<file path="config.mk">
export PLATFORM = asap7
export DESIGN_NAME = iu
export DESIGN_NICKNAME = d
export VERILOG_FILES = /design/src/rtl/iu_pkg.sv /design/src/rtl/iu_decode.sv /design/src/rtl/iu.sv
export SDC_FILE = /design/constraint.sdc
export NUM_CORES = 1
export LEC_CHECK = 0
export BUFFER_PORTS_ARGS = -buffer_cell BUFx2_ASAP7_75t_R
export CAP_MARGIN = 20
export CORE_MARGIN = 1.2
export CORE_UTILIZATION = 40
export CORNER = BC
export DETAILED_ROUTE_END_ITERATION = 8
export GPL_TIMING_DRIVEN = 0
export HOLD_SLACK_MARGIN = 10.0
export PLACE_DENSITY = 0.64
export SLEW_MARGIN = 30
export SYNTH_ARGS = -nofsm -noshare
export SYNTH_HDL_FRONTEND = slang
export SYNTH_SLANG_ARGS = --single-unit
</file>
<file path="constraint.sdc">
# times in ps, capacitances in fF
create_clock -name clk -period 290 [get_ports clk]
set_input_delay 58 -clock clk [delete_from_list [all_inputs] [get_ports clk]]
set_output_delay 58 -clock clk [all_outputs]
set_load 5 [all_outputs]
</file>
<file path="src/rtl/iu_pkg.sv">
// Shared opcodes, instruction field positions and FSM state encoding for the
// instruction unit.
package iu_pkg;
  localparam logic [3:0] OP_NOP   = 4'h0;
  localparam logic [3:0] OP_JMP   = 4'hC;
  localparam logic [3:0] OP_HALT  = 4'hD;
  localparam logic [3:0] OP_LOAD  = 4'hE;
  localparam logic [3:0] OP_STORE = 4'hF;

  localparam int OPC_MSB = 15, OPC_LSB = 12;
  localparam int DST_MSB = 11, DST_LSB = 9;
  localparam int OPA_MSB = 8,  OPA_LSB = 6;
  localparam int OPB_MSB = 5,  OPB_LSB = 3;
  localparam int MEM_MSB = 3,  MEM_LSB = 0;
  localparam int TGT_MSB = 7,  TGT_LSB = 0;

  typedef enum logic [2:0] {
    S_FETCH, S_LATCH, S_ISSUE, S_LOAD_WAIT, S_HALTED
  } iu_state_t;
endpackage

</file>
<file path="src/rtl/iu_decode.sv">
// Combinational instruction-register decode into eu fields and control classes.
// IU_JUMP_EN adds the jump class and target; without it 1100 decodes as NOP.
module iu_decode
  import iu_pkg::*;
(
  input  logic [15:0] i_ir,
  output logic [3:0]  o_opcode,
  output logic [2:0]  o_dest,
  output logic [2:0]  o_opa,
  output logic [2:0]  o_opb,
  output logic [3:0]  o_mem,
  output logic        o_is_load,
`ifdef IU_JUMP_EN
  output logic        o_is_jmp,
  output logic [7:0]  o_tgt,
`endif
  output logic        o_is_halt
);
  logic [3:0] w_raw;

  assign w_raw     = i_ir[OPC_MSB:OPC_LSB];
  assign o_dest    = i_ir[DST_MSB:DST_LSB];
  assign o_opa     = i_ir[OPA_MSB:OPA_LSB];
  assign o_opb     = i_ir[OPB_MSB:OPB_LSB];
  assign o_mem     = i_ir[MEM_MSB:MEM_LSB];
  assign o_is_load = (w_raw == OP_LOAD);
  assign o_is_halt = (w_raw == OP_HALT);

`ifdef IU_JUMP_EN
  assign o_is_jmp  = (w_raw == OP_JMP);
  assign o_tgt     = i_ir[TGT_MSB:TGT_LSB];
  assign o_opcode  = w_raw;
`else
  // Jump disabled: eu sees a plain NOP for 1100.
  assign o_opcode  = (w_raw == OP_JMP) ? OP_NOP : w_raw;
`endif
endmodule

</file>
<file path="src/rtl/iu.sv">
// Instruction unit: FETCH/LATCH/ISSUE loop feeding the eu command interface,
// with a LOAD write-back hold cycle and HALT. Optional jumps via IU_JUMP_EN.
module iu
  import iu_pkg::*;
#(
  parameter int                  PC_WIDTH = 8,
  parameter logic [PC_WIDTH-1:0] RESET_PC = '0
) (
  input  logic                clk,
  input  logic                reset,
  output logic [PC_WIDTH-1:0] imem_addr,
  output logic                imem_rd_en,
  input  logic [15:0]         imem_data,
  output logic [3:0]          opcode,
  output logic [2:0]          opAAdr,
  output logic [2:0]          opBAder,
  output logic [2:0]          dest_reg,
  output logic [3:0]          storeDataAdr,
  output logic                issue_valid,
  output logic                halted,
  output logic [PC_WIDTH-1:0] pc
);
  iu_state_t           r_state, w_state_nxt;
  logic [PC_WIDTH-1:0] r_pc, w_pc_nxt;
  logic [15:0]         r_ir;
  logic                w_ir_ld;
  logic [3:0]          w_opcode;
  logic                w_is_load, w_is_halt;
`ifdef IU_JUMP_EN
  logic                w_is_jmp;
  logic [7:0]          w_tgt;
`endif

  iu_decode u_dec (
    .i_ir      (r_ir),
    .o_opcode  (w_opcode),
    .o_dest    (dest_reg),
    .o_opa     (opAAdr),
    .o_opb     (opBAder),
    .o_mem     (storeDataAdr),
    .o_is_load (w_is_load),
`ifdef IU_JUMP_EN
    .o_is_jmp  (w_is_jmp),
    .o_tgt     (w_tgt),
`endif
    .o_is_halt (w_is_halt)
  );

  assign imem_addr = r_pc;
  assign pc        = r_pc;

  always_ff @(posedge clk or posedge reset) begin
    if (reset) begin
      r_state <= S_FETCH;
      r_pc    <= RESET_PC;
      r_ir    <= '0;
    end else begin
      r_state <= w_state_nxt;
      r_pc    <= w_pc_nxt;
      if (w_ir_ld) r_ir <= imem_data;
    end
  end

  // Field outputs follow IR, so they hold their last values between issues.
  always_comb begin
    w_state_nxt = r_state;
    w_pc_nxt    = r_pc;
    w_ir_ld     = 1'b0;
    imem_rd_en  = 1'b0;
    issue_valid = 1'b0;
    opcode      = OP_NOP;
    halted      = 1'b0;
    case (r_state)
      S_FETCH: begin
        imem_rd_en  = ~reset;
        w_state_nxt = S_LATCH;
      end
      S_LATCH: begin
        w_ir_ld     = 1'b1;
        w_state_nxt = S_ISSUE;
      end
      S_ISSUE: begin
        issue_valid = 1'b1;
        opcode      = w_opcode;
        w_pc_nxt    = r_pc + PC_WIDTH'(1);
        w_state_nxt = S_FETCH;
        if (w_is_load) begin
          w_state_nxt = S_LOAD_WAIT;
        end else if (w_is_halt) begin
          w_state_nxt = S_HALTED;
          w_pc_nxt    = r_pc;
        end
`ifdef IU_JUMP_EN
        else if (w_is_jmp) begin
          w_pc_nxt = PC_WIDTH'(w_tgt);
        end
`endif
      end
      S_LOAD_WAIT: begin
        opcode      = OP_LOAD;
        w_state_nxt = S_FETCH;
      end
      S_HALTED: halted = 1'b1;
      default:  w_state_nxt = S_FETCH;
    endcase
  end
endmodule

</file>
==> metrics.csv, run 1 <==
metric;value;unit
status;finished clean;
crit-path max FO;28;
Detail Route Antenna Nets;0;
Worst EP arrival;200;ps
I/O pin cnt;54;
Total Power;939;uW
worst-margin pin slew;168;ps
global route total overflow;0;
DRT iter0 DRCs;14;
Max rail drop VDD;4760;uV
Leakage Power;13.8;nW
final hold vios;0;
Synth Register Bits;27;
Synth Warn #;1;
clock skew;2.97;ps
min cycle time layout;258;ps
Site Rows;26;
post-synth top area share;49.5;%
cell count after synthesis;150;
share of layout cells above drive strength 1;48.9;%
Final Wtd Congestion;0.539;
register area share after synthesis;49.5;%
Crit. End Element;primary output;
Critical Path Start Type;primary input;
Hold/Removal Path Class;in2reg;
core area;50.0;sq um
WS Path Type;in2out;
Post-CTS Setup Bufs;0;
HPWL Detailed;294;microns
starting density of the core;41.3;%
drt wl/cell;1.28;microns
number of global-route vias before repair;1445;
final period utilization;88.8;%
Routed Wire Length;365;microns
max-cap viol count;0;
hold_ws;31.3;ps
Post-DP Area;27.2;sq um
Max clock buf depth;2;
maximum clock rate;3880;MHz
Root Driver;BUFx2;
setup TNS;0;ps
CTS tree;done;
worst-skew pair later-pin latency;37;ps
Die ar.;92.0;sq um
detailed-route DRC error count;0;
H-tree Lvls;1;
ANT cells;0;
pin count of the biggest net entering global routing;29;
pwr dens;34000;nW/um^2
synthesized area;20.7;sq um
Via-to-Cell Ratio;5.04;
Post-Syn Area per Cell;0.138;sq um
Total Routing Usage GR;5.06;%
Final nets;252;
1st-pass router iterations;2;
Worst slew margin;47.4;%
CTS sink count;27;
ranking of synthesized cells by area;DFFASRHQNx1 (49%), OA21x2 (8.9%), BUFx2 (8.8%);
WP data required;232;ps
final instance area;27.7;sq um
M2 Routed Length;129;microns
Slew Viols, Final;0;
first-pass GRT wire length;589;microns
M3 wire len;170;microns
unrepaired setup endpoints after global routing;no;
Detail Route M4 WL;29;microns
Yosys top cell by area;DFFASRHQNx1;
Synth cell types;21;
Worst-path clk slew;33;ps
Die W;9.59;microns
post_cts resized;0;
Die H;9.59;microns
# setup viols final;0;
vias;1435;
area growth from synthesis to layout;33.7;%
I/O Buffers;53;
hold_buf cts;0;
CTS Buf Count;3;
==> layer usage <==
| metal | track usage (%) | part of all wire [%] | up-vias |
|---|---|---|---|
| M5 | 3.35 | 9.9 | 0 |
| M6 | 0 | 0 | 0 |
| M7 | 0 | 0 | - |
| M4 | 2.40 | 7.9 | 38 |
| M2 | 9.24 | 35 | 751 |
| M3 | 9.97 | 47 | 76 |
| M1 | - | - | 570 |
==> logic make-up after synthesis <==
family / after synthesis / share of synthesized area [%]
flip-flops: 27 / 49.5
AO/OA/AOI/OAI: 25 / 12.7
other: 1 / 0.211
XOR/XNOR: 5 / 4.16
AND/OR/NAND/NOR: 38 / 17.5
buffers and inverters: 54 / 15.9
==> through the flow <==
stage	worst slack [ps]	cells	util, %
floorplan	71.5	176	-
global placement	32.7	281	54.4
detailed placement	32.5	281	54.4
CTS	32.3	285	55.3
global route	23.7	285	55.3
finish	32.4	285	55.3
==> flip-flops by register name, indices dropped and copies added, names as in the netlist <==
register   count
imem_addr      8
r_ir          16
r_state        3
==> worst max-delay path: stages <==
cell    delay (ps)
BUFx2           11
INVx1           72
AND4x2          34
BUFx2           20
==> cell type report <==
type | instances | area, sq um
inverters | 27 | 1.18
fillers | 319 | 22.4
flip-flops and latches | 27 | 10.2
tie cells | 27 | 1.18
well taps | 52 | 1.52
repair buffers | 53 | 3.86
multi-input cells | 68 | 7.12
plain buffers | 27 | 2.11
clock buffers | 4 | 0.452
==> power by group <==
part           internal, mW  switching, mW
clock network        0.0378         0.0418
logic                 0.264          0.306
registers             0.229         0.0609
total                 0.530          0.409
==> synth_stat cells <==
cell and n:
INVx1 27, BUFx2 25, NAND2x2 1, AO21x1 1
AND3x1 3, NOR2x1 2, AOI21x1 2, OR2x6 1
NAND2x1 17, TIEHIx1 1, XNOR2x1 4, XNOR2x2 1
OA21x2 18, AND2x2 4, OR4x1 4, BUFx6f 2
OAI21x1 4, OR3x2 3, AND4x2 2, OR3x1 1
DFFASRHQNx1 27
==> placed cells by master, fill, tap and decap left out, types with 2 or more instances in the layout <==
cell type and instances:
DFFASRHQNx1 27, AND4x2 2, AOI21x1 2, INVx1 27
XNOR2x1 4, NOR2x1 2, BUFx2 81, AND3x1 3
OAI21x1 4, TIEHIx1 27, OA21x2 18, NAND2x1 17
AND2x2 4, BUFx6f 2, OR3x2 3, OR4x1 4
==> final timing paths <==
kind                               from            to  slack (ps)  depth (start not counted)
min in group asynchronous         reset  imem_addr[5]          59                          2
max reg2reg                  r_state[1]      r_ir[10]          97                          6
min                        imem_data[5]       r_ir[5]          31                          2
min reg2reg                imem_addr[7]  imem_addr[7]          44                          2
max                               reset    imem_rd_en          32                          4
max in group asynchronous         reset      r_ir[13]         204                          2
Power figures use the tool's default switching activity.
==> inputs of run 2 (changes only) <==
--- a/config.mk
+++ b/config.mk
@@ -14,6 +14,7 @@
 export GPL_TIMING_DRIVEN = 0
 export HOLD_SLACK_MARGIN = 10.0
 export PLACE_DENSITY = 0.64
+export RECOVER_POWER = 50
 export SLEW_MARGIN = 30
 export SYNTH_ARGS = -nofsm -noshare
 export SYNTH_HDL_FRONTEND = slang
==> metrics.csv, run 2 (synthesis gave the netlist of run 1 again) <==
metric;value;unit
fillers;321;
most common cell after layout, fill and taps aside;BUFx2;
core area;50.0;sq um
most frequent cells in the layout;BUFx2 (83), INVx1 (27), DFFASRHQNx1 (27), TIEHIx1 (27);
Hold/Removal Path Class;in2reg;
Die W;9.59;microns
M2 Routed Length;129;microns
Final nets;252;
unrepaired setup endpoints after global routing;no;
setup TNS;0;ps
Via-to-Cell Ratio;5.06;
Biggest register;r_ir;
Detail Route M4 WL;29;microns
H-tree Lvls;1;
Crit. End Element;primary output;
global route total overflow;0;
drt wl/cell;1.28;microns
I/O pin cnt;54;
pin count of the biggest net entering global routing;29;
crit-path max FO;28;
area growth from synthesis to layout;32.7;%
Post-CTS Setup Bufs;0;
Worst EP arrival;200;ps
final hold vios;0;
crit-path cells;BUFx2 > INVx1 > AND4x2 > BUFx2;
share of layout cells above drive strength 1;48.5;%
WS Path Type;in2out;
Critical Path Start Type;primary input;
starting density of the core;41.3;%
Site Rows;26;
status;finished clean;
number of global-route vias before repair;1445;
CTS sink count;27;
post_cts resized;0;
worst-skew pair later-pin latency;37;ps
Root Driver;BUFx2;
clock skew;2.97;ps
Slew Viols, Final;0;
1st-pass router iterations;2;
first-pass GRT wire length;589;microns
maximum clock rate;3880;MHz
detailed-route DRC error count;0;
CTS tree;done;
I/O Buffers;53;
Die ar.;92.0;sq um
ANT cells;0;
min cycle time layout;258;ps
hold_buf cts;0;
Die H;9.59;microns
Max stage delay cell, worst path;INVx1;
Max rail drop VDD;4750;uV
pwr dens;33900;nW/um^2
Leakage Power;13.5;nW
Total Routing Usage GR;5.06;%
vias;1443;
# setup viols final;0;
final period utilization;88.8;%
final design utilization;54.9;%
CP peak stage delay;72;ps
HPWL Detailed;294;microns
Routed Wire Length;366;microns
worst-margin pin slew;168;ps
Worst-path clk slew;33;ps
Worst slew margin;47.3;%
Final Wtd Congestion;0.539;
cell mode on critical path;BUFx2;
CTS Buf Count;3;
max-cap viol count;0;
WP data required;232;ps
Detail Route Antenna Nets;0;
Max clock buf depth;2;
number of flip-flops in the largest register;16;
hold_ws;31.3;ps
DRT iter0 DRCs;12;
M3 wire len;171;microns
run 2: cell types whose count changed in the layout (fill, tap and decap cells not counted):
cell | before | now
BUFx6f | 2 | 0
BUFx2 | 81 | 83
NAND2x1 | 17 | 18
NAND2x2 | 1 | 0
run 2: report_power, final:
group | internal (mW) | switching (mW) | total, mW
sequential | 0.229 | 0.0598 | 0.289
clock | 0.0378 | 0.0418 | 0.0796
combinational | 0.257 | 0.305 | 0.562
total | 0.523 | 0.407 | 0.930
run 2: routing by layer:
layer,track usage [%],part of all wire (%)
M3,9.97,47
M6,0,0
M2,9.24,35
M4,2.40,7.9
M7,0,0
M5,3.35,9.8
run 2: worst paths after layout:
kind | startpoint | to | slack, ps | cells after the start
max in group asynchronous | reset | r_ir[13] | 204 | 2
worst min register to register | imem_addr[7] | imem_addr[7] | 44 | 2
worst min-delay path | imem_data[5] | r_ir[5] | 31 | 2
worst max-delay path | reset | imem_rd_en | 32 | 4
min in group asynchronous | reset | imem_addr[5] | 59 | 2
worst max register to register | r_state[0] | imem_addr[4] | 94 | 7
run 2: final cells by class:
| cell class | count | area, sq um | area share [%] |
|---|---|---|---|
| Clock buffer | 4 | 0.452 | 1.65 |
| Buffer | 27 | 1.97 | 7.17 |
| Multi-Input combinational cell | 68 | 7.06 | 25.7 |
| Sequential cell | 27 | 10.2 | 37.3 |
| Tie cell | 27 | 1.18 | 4.30 |
| Inverter | 27 | 1.18 | 4.30 |
| Tap cell | 52 | 1.52 | 5.52 |
| Timing Repair Buffer | 53 | 3.86 | 14.1 |
run 2: worst max-delay path: cells and delay by family:
kind / cells / cell delay [ps]
buf+inv: 3 / 102
simple gates: 1 / 34
run 2: stage by stage:
| step | instances | setup WS [ps] | area [sq um] | power (mW) |
|---|---|---|---|---|
| after floorplan | 176 | 71.5 | 21.8 | 0.749 |
| after global placement | 281 | 32.7 | 27.2 | 0.867 |
| after detailed placement | 281 | 32.5 | 27.2 | 0.869 |
| after CTS | 285 | 32.3 | 27.7 | 0.949 |
| after global routing | 285 | 23.7 | 27.5 | 0.965 |
| final | 285 | 32.3 | 27.5 | 0.930 |
